[config.mk]
export PLATFORM = asap7
export DESIGN_NAME = ula_exec_mc_flat
export DESIGN_NICKNAME = d
export VERILOG_FILES = /design/src/rtl/ula_exec_mc_pkg.sv /design/src/rtl/ula_exec_mc_if.sv /design/src/rtl/ula_exec_mc_muldiv.sv /design/src/rtl/ula_exec_mc.sv /design/src/flat_wrapper.sv
export SDC_FILE = /design/constraint.sdc
export NUM_CORES = 1
export LEC_CHECK = 0
export ABC_AREA = 1
export BUFFER_PORTS_ARGS = -buffer_cell BUFx2_ASAP7_75t_R
export CORE_ASPECT_RATIO = 1.5
export CORE_UTILIZATION = 54
export CORNER = WC
export DETAILED_ROUTE_END_ITERATION = 16
export PLACE_DENSITY_LB_ADDON = 0.08
export SLEW_MARGIN = 15
export SYNTH_ARGS = -nofsm -noshare
export SYNTH_HDL_FRONTEND = slang
export SYNTH_SLANG_ARGS = --single-unit
[constraint.sdc]
# times in ps, capacitances in fF
create_clock -name clk -period 1065 [get_ports clk]
set_input_delay 159.75 -clock clk [delete_from_list [all_inputs] [get_ports clk]]
set_output_delay 159.75 -clock clk [all_outputs]
set_load 2 [all_outputs]
[src/rtl/ula_exec_mc_pkg.sv]
// ula_pkg: shared constants for the multi-cycle execute unit.
//   - ALUControl encodings driven by the decoder into the ALU datapath
//   - main-control alu_op codes and R-type func opcodes
//   - FSM state type for the execute unit
package ula_pkg;

  localparam logic [3:0] ALU_AND  = 4'b0000;
  localparam logic [3:0] ALU_OR   = 4'b0001;
  localparam logic [3:0] ALU_ADD  = 4'b0010;
  localparam logic [3:0] ALU_XOR  = 4'b0011;
  localparam logic [3:0] ALU_SUB  = 4'b0110;
  localparam logic [3:0] ALU_SLT  = 4'b0111;
  localparam logic [3:0] ALU_SLL  = 4'b1000;
  localparam logic [3:0] ALU_SRL  = 4'b1001;
  localparam logic [3:0] ALU_SRA  = 4'b1010;
  localparam logic [3:0] ALU_SLTU = 4'b1011;
  localparam logic [3:0] ALU_NOR  = 4'b1100;

  localparam logic [1:0] OP_ADD   = 2'b00;
  localparam logic [1:0] OP_SUB   = 2'b01;
  localparam logic [1:0] OP_RTYPE = 2'b10;

  localparam logic [5:0] F_SLL   = 6'b000000;
  localparam logic [5:0] F_SRL   = 6'b000010;
  localparam logic [5:0] F_SRA   = 6'b000011;
  localparam logic [5:0] F_SLLV  = 6'b000100;
  localparam logic [5:0] F_SRLV  = 6'b000110;
  localparam logic [5:0] F_SRAV  = 6'b000111;
  localparam logic [5:0] F_JR    = 6'b001000;
  localparam logic [5:0] F_MFHI  = 6'b010000;
  localparam logic [5:0] F_MTHI  = 6'b010001;
  localparam logic [5:0] F_MFLO  = 6'b010010;
  localparam logic [5:0] F_MTLO  = 6'b010011;
  localparam logic [5:0] F_MULT  = 6'b011000;
  localparam logic [5:0] F_MULTU = 6'b011001;
  localparam logic [5:0] F_DIV   = 6'b011010;
  localparam logic [5:0] F_DIVU  = 6'b011011;
  localparam logic [5:0] F_ADD   = 6'b100000;
  localparam logic [5:0] F_ADDU  = 6'b100001;
  localparam logic [5:0] F_SUB   = 6'b100010;
  localparam logic [5:0] F_SUBU  = 6'b100011;
  localparam logic [5:0] F_AND   = 6'b100100;
  localparam logic [5:0] F_OR    = 6'b100101;
  localparam logic [5:0] F_XOR   = 6'b100110;
  localparam logic [5:0] F_NOR   = 6'b100111;
  localparam logic [5:0] F_SLT   = 6'b101010;
  localparam logic [5:0] F_SLTU  = 6'b101011;

  typedef enum logic [1:0] {
    ST_IDLE,
    ST_BUSY,
    ST_DONE
  } state_t;

endpackage

[src/rtl/ula_exec_mc_if.sv]
// ula_exec_mc_if: operation/result handshake bundle of the execute unit.
//   master (register-read/writeback side): in_valid, alu_op, func, shamt,
//     a, b, out_ready
//   slave (execute unit): in_ready, out_valid, result, zero, ovf, wb_en,
//     illegal, hi, lo
interface ula_exec_mc_if #(
  parameter int WIDTH = 32,
  parameter int SHW   = $clog2(WIDTH)
);
  logic             in_valid;
  logic             in_ready;
  logic [1:0]       alu_op;
  logic [5:0]       func;
  logic [SHW-1:0]   shamt;
  logic [WIDTH-1:0] a;
  logic [WIDTH-1:0] b;
  logic             out_valid;
  logic             out_ready;
  logic [WIDTH-1:0] result;
  logic             zero;
  logic             ovf;
  logic             wb_en;
  logic             illegal;
  logic [WIDTH-1:0] hi;
  logic [WIDTH-1:0] lo;

  modport master (
    output in_valid, alu_op, func, shamt, a, b, out_ready,
    input  in_ready, out_valid, result, zero, ovf, wb_en, illegal, hi, lo
  );

  modport slave (
    input  in_valid, alu_op, func, shamt, a, b, out_ready,
    output in_ready, out_valid, result, zero, ovf, wb_en, illegal, hi, lo
  );
endinterface

[src/rtl/ula_exec_mc_muldiv.sv]
// ula_muldiv: iterative multiply/divide engine.
//   clk, rst_n : clock, synchronous active-low reset (aborts a running op)
//   start      : load operands (one-cycle pulse)
//   is_signed  : treat a/b as two's complement
//   is_div     : 1 = divide, 0 = multiply
//   a, b       : operands (dividend/divisor for divide)
//   done       : high during the sign-fix cycle; hi_out/lo_out valid then
//   hi_out     : product high half / remainder
//   lo_out     : product low half / quotient
module ula_muldiv #(
  parameter int WIDTH = 32
) (
  input  logic             clk,
  input  logic             rst_n,
  input  logic             start,
  input  logic             is_signed,
  input  logic             is_div,
  input  logic [WIDTH-1:0] a,
  input  logic [WIDTH-1:0] b,
  output logic             done,
  output logic [WIDTH-1:0] hi_out,
  output logic [WIDTH-1:0] lo_out
);
  localparam int CW = $clog2(WIDTH + 1);
  localparam logic [CW-1:0] LAST = CW'(WIDTH);

  logic             running;
  logic             div_mode;
  logic             neg_res;
  logic             neg_rem;
  logic             div0;
  logic [CW-1:0]    cnt;
  logic [WIDTH-1:0] p_hi;
  logic [WIDTH-1:0] p_lo;
  logic [WIDTH-1:0] opnd;

  logic             a_neg;
  logic             b_neg;
  logic [WIDTH-1:0] a_abs;
  logic [WIDTH-1:0] b_abs;
  logic [WIDTH:0]   msum;
  logic [WIDTH:0]   dshift;
  logic [WIDTH:0]   dtrial;
  logic [2*WIDTH-1:0] prod;

  // Signed operands are reduced to magnitudes so the core loop is unsigned;
  // the signs are remembered and applied in the final cycle.
  assign a_neg  = is_signed & a[WIDTH-1];
  assign b_neg  = is_signed & b[WIDTH-1];
  assign a_abs  = a_neg ? -a : a;
  assign b_abs  = b_neg ? -b : b;

  // One shift-add step: conditionally add the multiplicand into the upper
  // half, then shift the whole {carry, p_hi, p_lo} right by one.
  assign msum   = {1'b0, p_hi} + (p_lo[0] ? {1'b0, opnd} : '0);

  // One restoring-division step: bring the next dividend bit into the
  // partial remainder and try to subtract the divisor.
  assign dshift = {p_hi, p_lo[WIDTH-1]};
  assign dtrial = dshift - {1'b0, opnd};

  assign prod   = {p_hi, p_lo};
  assign done   = running && (cnt == LAST);

  // Sign fix: quotient truncates toward zero, remainder follows the
  // dividend. Divide by zero reports all-ones quotient and the dividend
  // itself as remainder (the unsigned loop already leaves |a| in p_hi).
  always_comb begin
    hi_out = '0;
    lo_out = '0;
    if (div_mode) begin
      hi_out = neg_rem ? -p_hi : p_hi;
      lo_out = div0 ? '1 : (neg_res ? -p_lo : p_lo);
    end else begin
      {hi_out, lo_out} = neg_res ? -prod : prod;
    end
  end

  // Engine sequencing: load on start, WIDTH iteration cycles, then one
  // cycle with done high after which the engine goes quiet.
  always_ff @(posedge clk) begin
    if (!rst_n) begin
      running  <= 1'b0;
      div_mode <= 1'b0;
      neg_res  <= 1'b0;
      neg_rem  <= 1'b0;
      div0     <= 1'b0;
      cnt      <= '0;
      p_hi     <= '0;
      p_lo     <= '0;
      opnd     <= '0;
    end else if (start) begin
      running  <= 1'b1;
      div_mode <= is_div;
      neg_res  <= a_neg ^ b_neg;
      neg_rem  <= a_neg;
      div0     <= is_div && (b == '0);
      cnt      <= '0;
      p_hi     <= '0;
      p_lo     <= a_abs;
      opnd     <= b_abs;
    end else if (running) begin
      if (cnt == LAST) begin
        running <= 1'b0;
      end else begin
        cnt <= cnt + CW'(1);
        if (div_mode) begin
          if (!dtrial[WIDTH]) begin
            p_hi <= dtrial[WIDTH-1:0];
            p_lo <= {p_lo[WIDTH-2:0], 1'b1};
          end else begin
            p_hi <= dshift[WIDTH-1:0];
            p_lo <= {p_lo[WIDTH-2:0], 1'b0};
          end
        end else begin
          {p_hi, p_lo} <= {msum, p_lo[WIDTH-1:1]};
        end
      end
    end
  end
endmodule

[src/rtl/ula_exec_mc.sv]
// ula_exec_mc: multi-cycle execute unit between register read and writeback.
//   clk, rst_n : clock, synchronous active-low reset
//   bus        : ula_exec_mc_if.slave -- operation in (in_valid/in_ready,
//                alu_op, func, shamt, a, b), result out (out_valid/out_ready,
//                result, zero, ovf, wb_en, illegal) and the HI/LO registers
module ula_exec_mc
  import ula_pkg::*;
#(
  parameter int WIDTH      = 32,
  parameter int HAS_MULDIV = 1
) (
  input  logic          clk,
  input  logic          rst_n,
  ula_exec_mc_if.slave  bus
);
  localparam int SHW = $clog2(WIDTH);

  state_t           state;
  logic             out_valid_r;
  logic [WIDTH-1:0] result_r;
  logic             zero_r;
  logic             ovf_r;
  logic             wb_en_r;
  logic             illegal_r;
  logic [WIDTH-1:0] hi_r;
  logic [WIDTH-1:0] lo_r;

  logic [3:0]       alu_ctl;
  logic             var_shift;
  logic             d_ovf;
  logic             d_wb;
  logic             d_ill;
  logic             d_force0;
  logic             d_sel_hi;
  logic             d_sel_lo;
  logic             d_mthi;
  logic             d_mtlo;
  logic             d_is_md;
  logic             d_md_signed;
  logic             d_md_div;
  logic [WIDTH-1:0] d_result;

  logic [WIDTH-1:0] sum;
  logic [WIDTH-1:0] diff;
  logic             ovf_add;
  logic             ovf_sub;
  logic [SHW-1:0]   sh;
  logic [WIDTH-1:0] alu_res;

  logic             accept;
  logic             md_start;
  logic             md_done;
  logic [WIDTH-1:0] md_hi;
  logic [WIDTH-1:0] md_lo;

  assign bus.in_ready  = (state == ST_IDLE) || (state == ST_DONE && bus.out_ready);
  assign accept        = bus.in_valid && bus.in_ready;
  assign md_start      = accept && d_is_md;
  assign bus.out_valid = out_valid_r;
  assign bus.result    = result_r;
  assign bus.zero      = zero_r;
  assign bus.ovf       = ovf_r;
  assign bus.wb_en     = wb_en_r;
  assign bus.illegal   = illegal_r;
  assign bus.hi        = hi_r;
  assign bus.lo        = lo_r;

  assign sum     = bus.a + bus.b;
  assign diff    = bus.a - bus.b;
  assign ovf_add = (bus.a[WIDTH-1] == bus.b[WIDTH-1]) && (sum[WIDTH-1] != bus.a[WIDTH-1]);
  assign ovf_sub = (bus.a[WIDTH-1] != bus.b[WIDTH-1]) && (diff[WIDTH-1] != bus.a[WIDTH-1]);

  // Decode: map alu_op/func onto an ALUControl code plus side-band controls.
  // Only the trapping R-type ADD/SUB report overflow; the HI/LO and mul/div
  // funcs decode as illegal when the engine is not built.
  always_comb begin
    alu_ctl     = ALU_ADD;
    var_shift   = 1'b0;
    d_ovf       = 1'b0;
    d_wb        = 1'b1;
    d_ill       = 1'b0;
    d_force0    = 1'b0;
    d_sel_hi    = 1'b0;
    d_sel_lo    = 1'b0;
    d_mthi      = 1'b0;
    d_mtlo      = 1'b0;
    d_is_md     = 1'b0;
    d_md_signed = 1'b0;
    d_md_div    = 1'b0;
    case (bus.alu_op)
      OP_ADD:   alu_ctl = ALU_ADD;
      OP_SUB:   alu_ctl = ALU_SUB;
      OP_RTYPE: begin
        case (bus.func)
          F_ADD:  begin alu_ctl = ALU_ADD; d_ovf = ovf_add; end
          F_ADDU: alu_ctl = ALU_ADD;
          F_SUB:  begin alu_ctl = ALU_SUB; d_ovf = ovf_sub; end
          F_SUBU: alu_ctl = ALU_SUB;
          F_AND:  alu_ctl = ALU_AND;
          F_OR:   alu_ctl = ALU_OR;
          F_XOR:  alu_ctl = ALU_XOR;
          F_NOR:  alu_ctl = ALU_NOR;
          F_SLT:  alu_ctl = ALU_SLT;
          F_SLTU: alu_ctl = ALU_SLTU;
          F_SLL:  alu_ctl = ALU_SLL;
          F_SRL:  alu_ctl = ALU_SRL;
          F_SRA:  alu_ctl = ALU_SRA;
          F_SLLV: begin alu_ctl = ALU_SLL; var_shift = 1'b1; end
          F_SRLV: begin alu_ctl = ALU_SRL; var_shift = 1'b1; end
          F_SRAV: begin alu_ctl = ALU_SRA; var_shift = 1'b1; end
          F_JR:   begin d_wb = 1'b0; d_force0 = 1'b0 | 1'b1; end
          F_MFHI, F_MFLO: begin
            if (HAS_MULDIV != 0) begin
              d_sel_hi = (bus.func == F_MFHI);
              d_sel_lo = (bus.func == F_MFLO);
            end else begin
              d_ill = 1'b1;
            end
          end
          F_MTHI, F_MTLO: begin
            if (HAS_MULDIV != 0) begin
              d_mthi   = (bus.func == F_MTHI);
              d_mtlo   = (bus.func == F_MTLO);
              d_wb     = 1'b0;
              d_force0 = 1'b1;
            end else begin
              d_ill = 1'b1;
            end
          end
          F_MULT, F_MULTU, F_DIV, F_DIVU: begin
            if (HAS_MULDIV != 0) begin
              d_is_md     = 1'b1;
              d_wb        = 1'b0;
              d_md_signed = !bus.func[0];
              d_md_div    = bus.func[1];
            end else begin
              d_ill = 1'b1;
            end
          end
          default: d_ill = 1'b1;
        endcase
      end
      default:  d_ill = 1'b1;
    endcase
    if (d_ill) begin
      d_wb = 1'b0;
    end
  end

  // ALU datapath driven by the decoded ALUControl code; variable shifts take
  // their amount from the low bits of a instead of shamt.
  always_comb begin
    sh = var_shift ? bus.a[SHW-1:0] : bus.shamt;
    case (alu_ctl)
      ALU_ADD:  alu_res = sum;
      ALU_SUB:  alu_res = diff;
      ALU_AND:  alu_res = bus.a & bus.b;
      ALU_OR:   alu_res = bus.a | bus.b;
      ALU_XOR:  alu_res = bus.a ^ bus.b;
      ALU_NOR:  alu_res = ~(bus.a | bus.b);
      ALU_SLT:  alu_res = {{(WIDTH-1){1'b0}}, $signed(bus.a) < $signed(bus.b)};
      ALU_SLTU: alu_res = {{(WIDTH-1){1'b0}}, bus.a < bus.b};
      ALU_SLL:  alu_res = bus.b << sh;
      ALU_SRL:  alu_res = bus.b >> sh;
      ALU_SRA:  alu_res = $unsigned($signed(bus.b) >>> sh);
      default:  alu_res = '0;
    endcase
  end

  // Result select: illegal ops, JR, MT* and mul/div all present zero.
  always_comb begin
    if (d_ill || d_force0 || d_is_md) begin
      d_result = '0;
    end else if (d_sel_hi) begin
      d_result = hi_r;
    end else if (d_sel_lo) begin
      d_result = lo_r;
    end else begin
      d_result = alu_res;
    end
  end

  generate
    if (HAS_MULDIV != 0) begin : g_md
      ula_muldiv #(.WIDTH(WIDTH)) u_muldiv (
        .clk       (clk),
        .rst_n     (rst_n),
        .start     (md_start),
        .is_signed (d_md_signed),
        .is_div    (d_md_div),
        .a         (bus.a),
        .b         (bus.b),
        .done      (md_done),
        .hi_out    (md_hi),
        .lo_out    (md_lo)
      );
    end else begin : g_nomd
      assign md_done = 1'b0;
      assign md_hi   = '0;
      assign md_lo   = '0;
    end
  endgenerate

  // Control FSM with registered outputs. DONE hands its result off and may
  // accept the next op on the same edge, so back-to-back single-cycle ops
  // stream one per cycle; with out_ready low every output register holds.
  always_ff @(posedge clk) begin
    if (!rst_n) begin
      state       <= ST_IDLE;
      out_valid_r <= 1'b0;
      result_r    <= '0;
      zero_r      <= 1'b0;
      ovf_r       <= 1'b0;
      wb_en_r     <= 1'b0;
      illegal_r   <= 1'b0;
      hi_r        <= '0;
      lo_r        <= '0;
    end else begin
      case (state)
        ST_BUSY: begin
          if (md_done) begin
            state       <= ST_DONE;
            out_valid_r <= 1'b1;
            result_r    <= '0;
            zero_r      <= 1'b1;
            ovf_r       <= 1'b0;
            wb_en_r     <= 1'b0;
            illegal_r   <= 1'b0;
            hi_r        <= md_hi;
            lo_r        <= md_lo;
          end
        end
        default: begin
          if (state == ST_DONE && bus.out_ready) begin
            state       <= ST_IDLE;
            out_valid_r <= 1'b0;
          end
          if (accept) begin
            if (d_is_md) begin
              state       <= ST_BUSY;
              out_valid_r <= 1'b0;
            end else begin
              state       <= ST_DONE;
              out_valid_r <= 1'b1;
              result_r    <= d_result;
              zero_r      <= (d_result == '0);
              ovf_r       <= d_ovf;
              wb_en_r     <= d_wb;
              illegal_r   <= d_ill;
              if (d_mthi) begin
                hi_r <= bus.a;
              end
              if (d_mtlo) begin
                lo_r <= bus.a;
              end
            end
          end
        end
      endcase
    end
  end
endmodule

[src/flat_wrapper.sv]
// flat-port wrapper written by rule: the top's interface ports become plain ports
module ula_exec_mc_flat import ula_pkg::*;
#(
  parameter int WIDTH      = 32,
  parameter int HAS_MULDIV = 1
)
  (clk, rst_n, bus_in_valid, bus_alu_op, bus_func, bus_shamt, bus_a, bus_b, bus_out_ready, bus_in_ready, bus_out_valid, bus_result, bus_zero, bus_ovf, bus_wb_en, bus_illegal, bus_hi, bus_lo);
  ula_exec_mc_if #(.WIDTH(WIDTH)) bus_i ();
  input  logic clk;
  input  logic rst_n;
  input wire logic [$bits(bus_i.in_valid)-1:0] bus_in_valid;
  input wire logic [$bits(bus_i.alu_op)-1:0] bus_alu_op;
  input wire logic [$bits(bus_i.func)-1:0] bus_func;
  input wire logic [$bits(bus_i.shamt)-1:0] bus_shamt;
  input wire logic [$bits(bus_i.a)-1:0] bus_a;
  input wire logic [$bits(bus_i.b)-1:0] bus_b;
  input wire logic [$bits(bus_i.out_ready)-1:0] bus_out_ready;
  output wire logic [$bits(bus_i.in_ready)-1:0] bus_in_ready;
  output wire logic [$bits(bus_i.out_valid)-1:0] bus_out_valid;
  output wire logic [$bits(bus_i.result)-1:0] bus_result;
  output wire logic [$bits(bus_i.zero)-1:0] bus_zero;
  output wire logic [$bits(bus_i.ovf)-1:0] bus_ovf;
  output wire logic [$bits(bus_i.wb_en)-1:0] bus_wb_en;
  output wire logic [$bits(bus_i.illegal)-1:0] bus_illegal;
  output wire logic [$bits(bus_i.hi)-1:0] bus_hi;
  output wire logic [$bits(bus_i.lo)-1:0] bus_lo;
  assign bus_i.in_valid = bus_in_valid;
  assign bus_i.alu_op = bus_alu_op;
  assign bus_i.func = bus_func;
  assign bus_i.shamt = bus_shamt;
  assign bus_i.a = bus_a;
  assign bus_i.b = bus_b;
  assign bus_i.out_ready = bus_out_ready;
  assign bus_in_ready = bus_i.in_ready;
  assign bus_out_valid = bus_i.out_valid;
  assign bus_result = bus_i.result;
  assign bus_zero = bus_i.zero;
  assign bus_ovf = bus_i.ovf;
  assign bus_wb_en = bus_i.wb_en;
  assign bus_illegal = bus_i.illegal;
  assign bus_hi = bus_i.hi;
  assign bus_lo = bus_i.lo;
  ula_exec_mc #(.WIDTH(WIDTH), .HAS_MULDIV(HAS_MULDIV)) u_core (.clk(clk), .rst_n(rst_n), .bus(bus_i));
endmodule
== Yosys cells after proc, flatten, opt, wreduce, memory -nomap -nowiden ==
Index checks and enable logic that the tools add are counted.
Storage, ports and cells
  output and inout port bits: 102
  word-level logic and storage cells: 217
  flip-flop bits (word level): 210
  bits of input ports: 81
Cells by class
  reduce and logical (&&, ||, !) cells: 41
  $lt $le $gt $ge: 2
  bitwise gates (word level): 9
  add/sub/neg operators: 10
  shift operators: 3
  equality and inequality tests: 46
  muxes and demuxes: 88
Operator list (number)
  32-bit 2-to-1 mux: 31
  32-bit one-hot mux with 11 select lines: 1
  32-bit negation: 4
  6-bit equality test, second input constant: 11
  32-bit zero test: 2
  32-bit < comparator: 2
  64-bit 2-to-1 mux: 1
  64-bit negation: 1
  6-bit by 5-bit equality test with 1-bit output, second input constant: 8
  1-bit 2-to-1 mux: 45
  4-bit one-hot mux with 10 select lines: 1
  32-bit by 32-bit adder with 33-bit output: 1
  33-bit by 32-bit subtractor with 33-bit output: 1
  32-bit adder: 1
  32-bit AND: 1
  32-bit inverter: 1
  32-bit bitwise OR: 1
  32-bit by 5-bit left shift with 32-bit output: 1
  32-bit by 5-bit >> shifter with 32-bit output: 1
  32-bit by 5-bit >>> shifter with 32-bit output: 1
  32-bit subtractor: 1
  32-bit bitwise XOR: 1
  25-bit OR reduction: 1
  4-bit equality test, second input constant: 5
  other kinds (34): 75

== Depth between registers and ports, before layout ==
Gate-level depths: netlist of run 1.
  word-level depth: 14
  mapped depth: 30
  depth with buffers taken out: 28

== Cells and area by module ==
A second synthesis of run 1 with hierarchy kept.
Unflattened totals
  cell total of the unflattened synthesis: 5211
  area total of the unflattened synthesis: 530.989 um^2
Modules (own cells, without submodules)
  ula_exec_mc: instances 1, sequential area each 29.743 um^2, area each 282.560 um^2, cells an instance 2801
  ula_muldiv: instances 1, sequential area each 31.201 um^2, area each 248.429 um^2, cells an instance 2410

== Least setup slack after synthesis of run 1 ==
Ideal clock, no wire load.
  path kind: input port to flip-flop
  start: in bus_b[6]
  end: reg u_core.zero_r (netlist: u_core.bus.zero)
  path slack: 28.7 ps
  library setup time: 10.9 ps
  stages: 30
  data arrival time: 1025.4 ps
  required time: 1054.1 ps
  buffers on the path: 2
  path through: BUFx2 > NAND2x1 > INVx1 > NOR2x1 > INVx1 > NAND2x1 > NOR2x1 > INVx1 > AOI21x1 > OAI21x1 > NOR2x1 > OAI21x1 > NAND2x1 > AO221x1 > BUFx2 > FAx1 > AND2x2 > NAND3x1 > NAND2x1 > NOR3x1 > NAND3x1 > NOR3x1 > OAI21x1 > OAI21x1 > NAND2x1 > NOR2x1 > NAND3x1 > NOR3x1 > OAI21x1 > AOI21x1
Between the ends
  longest elaborated chain between the ends: 10
  elaborated cells on any way between the ends: 19
  those cells by class: add/sub: 2; order compare: 2; shift: 3; mux: 7; bitwise: 4; reduce/logical: 1
Ends and longest elaborated chain
  start, declared: RTL line flat_wrapper.sv:16  | input wire logic [$bits(bus_i.b)-1:0] bus_b;
  parallel branches: the longest is 2 deep, another holds 32-bit subtractor
  32-bit one-hot mux with 11 select lines *: RTL line ula_exec_mc.sv:154  | case (alu_ctl)
  32-bit 2-to-1 mux *: RTL line ula_exec_mc.sv:176  | end else if (d_sel_lo) begin
  32-bit 2-to-1 mux *: RTL line ula_exec_mc.sv:174  | end else if (d_sel_hi) begin
  32-bit 2-to-1 mux *: RTL line ula_exec_mc.sv:172  | if (d_ill || d_force0 || d_is_md) begin
  32-bit zero test *: RTL line ula_exec_mc.sv:246  | zero_r <= (d_result == '0);
  1-bit 2-to-1 mux *: RTL line ula_exec_mc.sv:239  | if (d_is_md) begin
  1-bit 2-to-1 mux *: RTL line ula_exec_mc.sv:238  | if (accept) begin
  1-bit 2-to-1 mux *: RTL line ula_exec_mc.sv:219  | case (state)
  end signal, assigned: RTL line ula_exec_mc.sv:246
  end, declared: RTL line ula_exec_mc.sv:21  | logic zero_r;
Mark *: on every way between the ends. The select of a mux whose other input is x is not followed.
A chain may end at the register's enable or synchronous reset.

== Worst setup path in the final report of run 1 ==
  start: in bus_a[20]
  end: reg u_core.zero_r (netlist: u_core.bus.zero)
Between the ends
  longest elaborated chain between the ends: 10
  elaborated cells on any way between the ends: 16
  those cells by class: add/sub: 2; order compare: 2; mux: 7; bitwise: 4; reduce/logical: 1
Ends and longest elaborated chain
  start, declared: RTL line flat_wrapper.sv:15  | input wire logic [$bits(bus_i.a)-1:0] bus_a;
  parallel branches: the longest is 2 deep, another holds 32-bit subtractor
  32-bit one-hot mux with 11 select lines *: RTL line ula_exec_mc.sv:154
  32-bit 2-to-1 mux *: RTL line ula_exec_mc.sv:176
  32-bit 2-to-1 mux *: RTL line ula_exec_mc.sv:174
  32-bit 2-to-1 mux *: RTL line ula_exec_mc.sv:172
  32-bit zero test *: RTL line ula_exec_mc.sv:246
  1-bit 2-to-1 mux *: RTL line ula_exec_mc.sv:239
  1-bit 2-to-1 mux *: RTL line ula_exec_mc.sv:238
  1-bit 2-to-1 mux *: RTL line ula_exec_mc.sv:219
Marks and branches as above.

==> impl_table.tex, run 1 <==
\begin{tabular}{lr}
\hline
Metric & Value \\
\hline
\multicolumn{2}{l}{\textbf{Routing}} \\
Number of DRC markers after the initial detailed-route iteration & 755 \\
Total length of routed wires & 16900 µm \\
Total number of vias & 42300 \\
Vias per cell & 8.71 \\
Residual DRC count & 0 \\
Average wire length per cell after detail routing & 3.48 µm \\
TritonRoute pass-1 iters & 5 \\
DRT antenna net count & 0 \\
\multicolumn{2}{l}{\textbf{Die}} \\
IO Count & 183 \\
Starting Density & 0.545 \\
Standard-cell rows & 133 \\
Horiz. Die Dim & 26.1 µm \\
Area of the die & 996 µm² \\
Die height & 38.1 µm \\
Core footprint & 863 µm² \\
\multicolumn{2}{l}{\textbf{GRT}} \\
Aggregate global routing overflow & 0 \\
Total global routing track utilization & 0.199 \\
Number of global-route vias before repair & 37000 \\
Maximum number of pins on one net before global-route repair & 74 \\
First-pass GRT wire length & 23500 µm \\
\multicolumn{2}{l}{\textbf{Pwr}} \\
Share of total power in sequential cells & 0.310 \\
Maximum resistive drop on vdd & 1.00 mV \\
Cell leakage power & 6700 nW \\
Total power of the final layout & 0.615 mW \\
Switching power of the nets & 0.247 mW \\
Clk network pwr share & 0.237 \\
Power per cell area & 1250 mW/mm² \\
Combinational share of power & 0.453 \\
Switching power as a share of total power & 0.401 \\
Cell-internal power & 0.361 mW \\
\multicolumn{2}{l}{\textbf{CTS}} \\
Clock latency reported for the late side of the worst-skew pair & 121 ps \\
Clock slew at the register clock pins of the worst setup and hold paths & 33 ps \\
Total of cells resized after clock tree synthesis & 0 \\
Inserted Clock Buffers & 13 \\
Clock tree from TritonCTS & done \\
Count of buffers added by post-CTS timing repair for setup & 0 \\
Count of H-tree levels built during CTS & 1 \\
CTS root buf & BUFx8 \\
Number of buffers on the longest clock path & 3 \\
Hold buffer count at CTS & 0 \\
Sinks on Clock Net & 209 \\
\multicolumn{2}{l}{\textbf{Synthesis}} \\
Number of register bits inferred by synthesis & 209 \\
Total nets after synthesis & 4550 \\
Library cell occupying the most area in the post-synthesis netlist & DFFHQNx1 \\
Portion of synthesized cell area occupied by the leading cell type & 0.130 \\
Primary FF master, synth & DFFHQNx1 \\
Post-synth ARST share & 0 \\
Number of synthesis warnings & 1 \\
Share of synthesized area occupied by flip-flops and latches & 0.130 \\
Synth unique cells & 46 \\
Cell types with the largest area share after synthesis & DFFHQNx1 (13\%), OAI21x1 (11\%), AO21x1 (10\%) \\
Post-synthesis area per instance & 0.105 µm² \\
Post-Synthesis Cells & 4462 \\
Post-synthesis instance area & 470 µm² \\
\multicolumn{2}{l}{\textbf{STA}} \\
Final Cycle Share & 0.884 \\
Period minus WS final & 941 ps \\
Worst Tran Pin Value & 269 ps \\
Setup violators final & 0 \\
Setup repair after global routing missed its margin & no \\
Sum Neg Setup Slack & 0 ps \\
Worst slew margin relative to its limit & 0.159 \\
Pins over their slew limit & 0 \\
Final Skew & 13.6 ps \\
Maximum clock frequency & 1.06 GHz \\
Final hold vios & 0 \\
Final WS setup & 124 ps \\
\multicolumn{2}{l}{\textbf{Final layout}} \\
Post-route core utilization & 0.570 \\
Signed area change from the synthesized netlist to the final layout & 4.52\% \\
Count of inserted antenna diode cells & 0 \\
Net count, final & 4669 \\
Share of post-route cells with drive strength above 1 & 0.273 \\
Fill cells & 5326 \\
\multicolumn{2}{l}{\textbf{Flow run}} \\
Maximum Capacitance Violations & 0 \\
\multicolumn{2}{l}{\textbf{Run status}} \\
Outcome & completed \\
\multicolumn{2}{l}{\textbf{Min path}} \\
Worst hold path type & flop to flop \\
\multicolumn{2}{l}{\textbf{Place}} \\
Estimated wirelength of the detail-placed design & 14200 µm \\
Gp weighted congestion & 0.701 \\
Count of port buffers added during placement & 182 \\
Worst slack at placement & 22.6 ps \\
\multicolumn{2}{l}{\textbf{Worst setup path}} \\
CP endpoint kind & flop \\
Critical path launch point type & primary input \\
Kind of critical path & primary input to flop \\
Data required time at the worst endpoint & 1166 ps \\
Arrival time at the worst endpoint & 1041 ps \\
CP Max Fanout & 7 \\
\hline
\end{tabular}
[cells in the final DEF (no fill, tap or decap), types with 61 or more instances in the layout]
master,count
AOI21x1,412
INVx1,537
BUFx2,319
AO21x1,556
NOR2x1,395
OR3x1,61
DFFHQNx1,207
AND2x2,286
OA21x2,299
XOR2x2,106
OAI21x1,424
NAND3x1,65
NAND2x1,308
AND3x1,160
[power by group through the flow]
stage | combinational [mW] | sequential, mW | clock, mW
2_1_floorplan | 0.220 | 0.197 | 0
3_3_place_gp | 0.273 | 0.197 | 0
3_5_place_dp | 0.274 | 0.197 | 0
4_1_cts | 0.274 | 0.191 | 0.144
5_1_grt | 0.286 | 0.191 | 0.149
6_report | 0.279 | 0.191 | 0.146
[final cells by class]
| cell class | instances | area (µm²) | area share |
|---|---|---|---|
| multi-input combinational | 3411 | 362 | 0.736 |
| inverter | 568 | 25.6 | 0.0521 |
| clock inverter | 3 | 0.525 | 0.00107 |
| tap | 266 | 7.76 | 0.0158 |
| sequential | 209 | 61.0 | 0.124 |
| clock buffer | 17 | 4.65 | 0.00946 |
| timing repair buffer | 378 | 30.2 | 0.0615 |
[sequential cells by signal, summed over array words and instances, names as in the netlist]
signal / count
u_core.bus.hi: 32
u_core.bus.illegal: 1
u_core.bus.lo: 32
u_core.bus.ovf: 1
u_core.bus.result: 32
u_core.bus.wb_en: 1
u_core.bus.zero: 1
u_core.g_md.u_muldiv.cnt: 6
u_core.g_md.u_muldiv.div0: 1
u_core.g_md.u_muldiv.div_mode: 1
u_core.g_md.u_muldiv.neg_rem: 1
u_core.g_md.u_muldiv.neg_res: 1
u_core.g_md.u_muldiv.opnd: 32
u_core.g_md.u_muldiv.p_hi: 32
u_core.g_md.u_muldiv.p_lo: 32
u_core.g_md.u_muldiv.running: 1
u_core.state: 2
[kinds of logic (layout without fill, tap and decap cells)]
group / count (synthesis) / in the layout / synth area share
adder cells (fa/ha/maj): 24 / 24 / 0.00778
XOR/XNOR: 165 / 165 / 0.0563
AO/OA/AOI/OAI: 1826 / 1826 / 0.423
buffers and inverters: 842 / 966 / 0.101
flip-flops: 209 / 209 / 0.130
AND/OR/NAND/NOR: 1396 / 1396 / 0.282
[final timing paths]
kind | slack (ps) | cells past startpoint | startpoint | endpoint
setup / recovery | 124 | 28 | bus_a[20] | u_core.bus.zero
hold / removal | 90 | 1 | u_core.bus.lo[5] | u_core.bus.lo[5]
setup reg to reg | 144 | 22 | u_core.g_md.u_muldiv.p_lo[31] | u_core.g_md.u_muldiv.p_hi[19]
hold reg to reg | 90 | 1 | u_core.bus.lo[5] | u_core.bus.lo[5]
[routing by layer]
metal  up-vias  wire length (µm)  track usage
M1       15200                 -            -
M2       23300              4750        0.363
M3        3075              8980        0.453
M4         573              1650       0.0322
M5          27              1380        0.102
M6          18                16     0.000565
M7           -               113       0.0109
[worst max-delay path, cell delays in order]
cell	delay, ps
BUFx2	42
AND2x2	53
NOR2x1	35
INVx1	35
AO21x1	46
AOI21x1	25
INVx1	18
AOI21x1	18
INVx1	14
AO21x1	52
OAI21x1	42
NAND2x1	27
AO221x1	66
FAx1	37
AND2x2	42
NAND3x1	17
NAND2x1	29
NOR3x1	29
NAND3x1	28
NOR3x1	32
OAI21x1	29
OAI21x1	20
NAND2x1	23
NOR2x1	24
NAND3x1	26
NOR3x1	26
OAI21x1	22
AOI21x1	20
[cell usage after synthesis, types with 4 or more instances]
cell	number
OAI22x1	15
OR4x1	5
INVx3	4
NOR2x1	395
MAJx2	17
AO221x1	14
AO32x1	10
FAx1	7
AND4x1	19
AO21x1	556
NAND3x1	65
XOR2x2	106
OA21x2	299
BUFx3	35
AOI211x1	10
AOI22x1	11
OR2x2	16
INVx4	5
AO22x1	7
BUFx6f	17
BUFx4f	7
BUFx2	213
XNOR2x2	59
NOR2x2	12
OA211x2	11
OAI21x1	424
NAND2x2	9
AND3x1	160
OR3x1	61
DFFHQNx1	209
AND2x2	286
NOR3x1	43
INVx1	548
AND5x1	9
NAND2x1	308
AOI21x1	412
AOI221x1	56
INVx2	11
[per-stage QoR]
step	hold WS, ps	instance area [µm²]	std cells
floorplan	82.5	470	4462
global placement	86.9	486	4832
detailed placement	87.8	486	4832
CTS	89.2	492	4852
global route	91.0	492	4852
finish	89.6	492	4852
Power figures use the tool's default switching activity.
==> run 2, diff against run 1 <==
==> constraint.sdc (replaced) <==
# times in ps, capacitances in fF
create_clock -name clk -period 1065 [get_ports clk]
set_input_delay 213 -clock clk [delete_from_list [all_inputs] [get_ports clk]]
set_output_delay 213 -clock clk [all_outputs]
set_load 2 [all_outputs]
==> run 2 against run 1 <==
Effect of this change:
- global-route usage about the same
- total power up 2.8%
- largest power group unchanged
- sequential power about the same
- worst setup slack worse by 35 ps
- utilization up 1.1 points
- non-clock buffer count up 121
- fmax down 3.6%
- die area unchanged
- final cell count up 2.5%
- first-iteration DRC count down 19%
- clock skew down 1.5 ps
- count of clock-buffer cells in the layout up 2
==> impl_table.tex, run 2 (synthesis gave the netlist of run 1 again) <==
\begin{tabular}{lr}
\hline
Metric & Value \\
\hline
\multicolumn{2}{l}{\textbf{STA}} \\
Final Skew & 12.0 ps \\
Worst slew margin relative to its limit & 0.134 \\
Final hold vios & 0 \\
Pins over their slew limit & 0 \\
Period minus WS final & 976 ps \\
Setup violators final & 0 \\
Final Cycle Share & 0.916 \\
Worst Tran Pin Value & 277 ps \\
Setup repair after global routing missed its margin & no \\
Maximum clock frequency & 1.02 GHz \\
\multicolumn{2}{l}{\textbf{Die}} \\
Standard-cell rows & 133 \\
Die height & 38.1 µm \\
Starting Density & 0.545 \\
Horiz. Die Dim & 26.1 µm \\
Core footprint & 863 µm² \\
Area of the die & 996 µm² \\
IO Count & 183 \\
\multicolumn{2}{l}{\textbf{Routing}} \\
Vias per cell & 8.55 \\
Average wire length per cell after detail routing & 3.40 µm \\
Residual DRC count & 0 \\
DRT antenna net count & 0 \\
Total length of routed wires & 16900 µm \\
TritonRoute pass-1 iters & 5 \\
Total number of vias & 42500 \\
Number of DRC markers after the initial detailed-route iteration & 614 \\
\multicolumn{2}{l}{\textbf{CTS}} \\
Total of cells resized after clock tree synthesis & 0 \\
Inserted Clock Buffers & 13 \\
CTS root buf & BUFx8 \\
Clock slew at the register clock pins of the worst setup and hold paths & 25 ps \\
Clock latency reported for the late side of the worst-skew pair & 118 ps \\
Clock tree from TritonCTS & done \\
Count of buffers added by post-CTS timing repair for setup & 0 \\
Count of H-tree levels built during CTS & 1 \\
Number of buffers on the longest clock path & 3 \\
Sinks on Clock Net & 209 \\
Hold buffer count at CTS & 0 \\
\multicolumn{2}{l}{\textbf{GRT}} \\
First-pass GRT wire length & 23500 µm \\
Total global routing track utilization & 0.199 \\
Global-route M3 utilization & 0.466 \\
Aggregate global routing overflow & 0 \\
M4 global-route usage & 0.0291 \\
Busiest layer in global routing & M3 \\
Global routing M2 resource utilization & 0.358 \\
Number of global-route vias before repair & 37300 \\
Maximum number of pins on one net before global-route repair & 62 \\
\multicolumn{2}{l}{\textbf{Worst setup path}} \\
Cell type of the slowest stage on the worst timing path & AO221x1 \\
Cell repeated most along the worst path & NAND2x1 \\
Data required time at the worst endpoint & 1165 ps \\
Largest incremental delay on the critical path & 59 ps \\
CP Max Fanout & 5 \\
Cell class contributing the biggest share of worst-path delay & simple AND/OR/NAND/NOR gates \\
Critical path launch point type & primary input \\
Worst path buffer plus inverter count & 3 \\
Kind of critical path & primary input to flop \\
CP endpoint kind & flop \\
Arrival time at the worst endpoint & 1076 ps \\
\multicolumn{2}{l}{\textbf{Run status}} \\
Outcome & completed \\
\multicolumn{2}{l}{\textbf{Final layout}} \\
Final cell area excluding filler cells & 501 µm² \\
Commonest cells after routing, fill and taps aside & AO21x1 (556), INVx1 (536), BUFx2 (434) \\
Net count, final & 4790 \\
Non-filler cells in the finished layout & 4974 \\
Count of inserted antenna diode cells & 0 \\
Share of post-route cells with drive strength above 1 & 0.293 \\
Signed area change from the synthesized netlist to the final layout & 6.57\% \\
Most common cell after layout, fill and taps aside & AO21x1 \\
\multicolumn{2}{l}{\textbf{Pwr}} \\
Maximum resistive drop on vdd & 0.927 mV \\
Total power of the final layout & 0.632 mW \\
Cell leakage power & 6870 nW \\
Power per cell area & 1260 mW/mm² \\
\multicolumn{2}{l}{\textbf{Place}} \\
Cell count after placement & 4953 \\
Count of port buffers added during placement & 182 \\
Instance area at placement & 496 µm² \\
Estimated wirelength of the detail-placed design & 14400 µm \\
Gp weighted congestion & 0.719 \\
\multicolumn{2}{l}{\textbf{Flow run}} \\
Maximum Capacitance Violations & 0 \\
\multicolumn{2}{l}{\textbf{Min path}} \\
Worst hold path type & flop to flop \\
\hline
\end{tabular}
==> run 2: report_power, final <==
group / total (mW) / internal [mW] / switching, mW
Sequential: 0.191 / 0.188 / 0.00216
Clock: 0.153 / 0.0829 / 0.0700
Combinational: 0.288 / 0.106 / 0.176
==> run 2: area by class of cell <==
class | count | area, µm²
Clock buffer | 19 | 5.26
Fill cell | 5399 | 362
Tap cell | 266 | 7.76
Inverter | 568 | 25.6
Sequential cell | 209 | 61.0
Multi-Input combinational cell | 3411 | 362
Clock inverter | 2 | 0.146
Timing Repair Buffer | 499 | 39.3
==> run 2: metal layers <==
layer,up-vias,routed length [µm]
M7,-,72
M6,11,7
M5,15,1340
M4,544,1630
M3,3052,9190
M2,23400,4690
M1,15500,-
==> run 2: worst paths after layout <==
kind                                 from                            to  slack, ps  depth (start not counted)
max                             bus_a[13]               u_core.bus.zero         89                         27
min                     u_core.bus.hi[19]             u_core.bus.hi[19]         90                          1
max reg2reg  u_core.g_md.u_muldiv.p_hi[0]  u_core.g_md.u_muldiv.p_hi[8]        140                         20
min reg2reg             u_core.bus.hi[19]             u_core.bus.hi[19]         90                          1
==> run 2: metrics by stage <==
stage / util / worst slack (ps) / TNS, ps / hold slack (ps)
floorplan: - / 1.10 / 0 / 82.5
global placement: 0.575 / -0.572 / -0.572 / 86.5
detailed placement: 0.575 / -12.1 / -12.1 / 86.3
CTS: 0.581 / 102 / 0 / 88.7
global route: 0.581 / 68.6 / 0 / 92.9
finish: 0.581 / 89.1 / 0 / 90.4
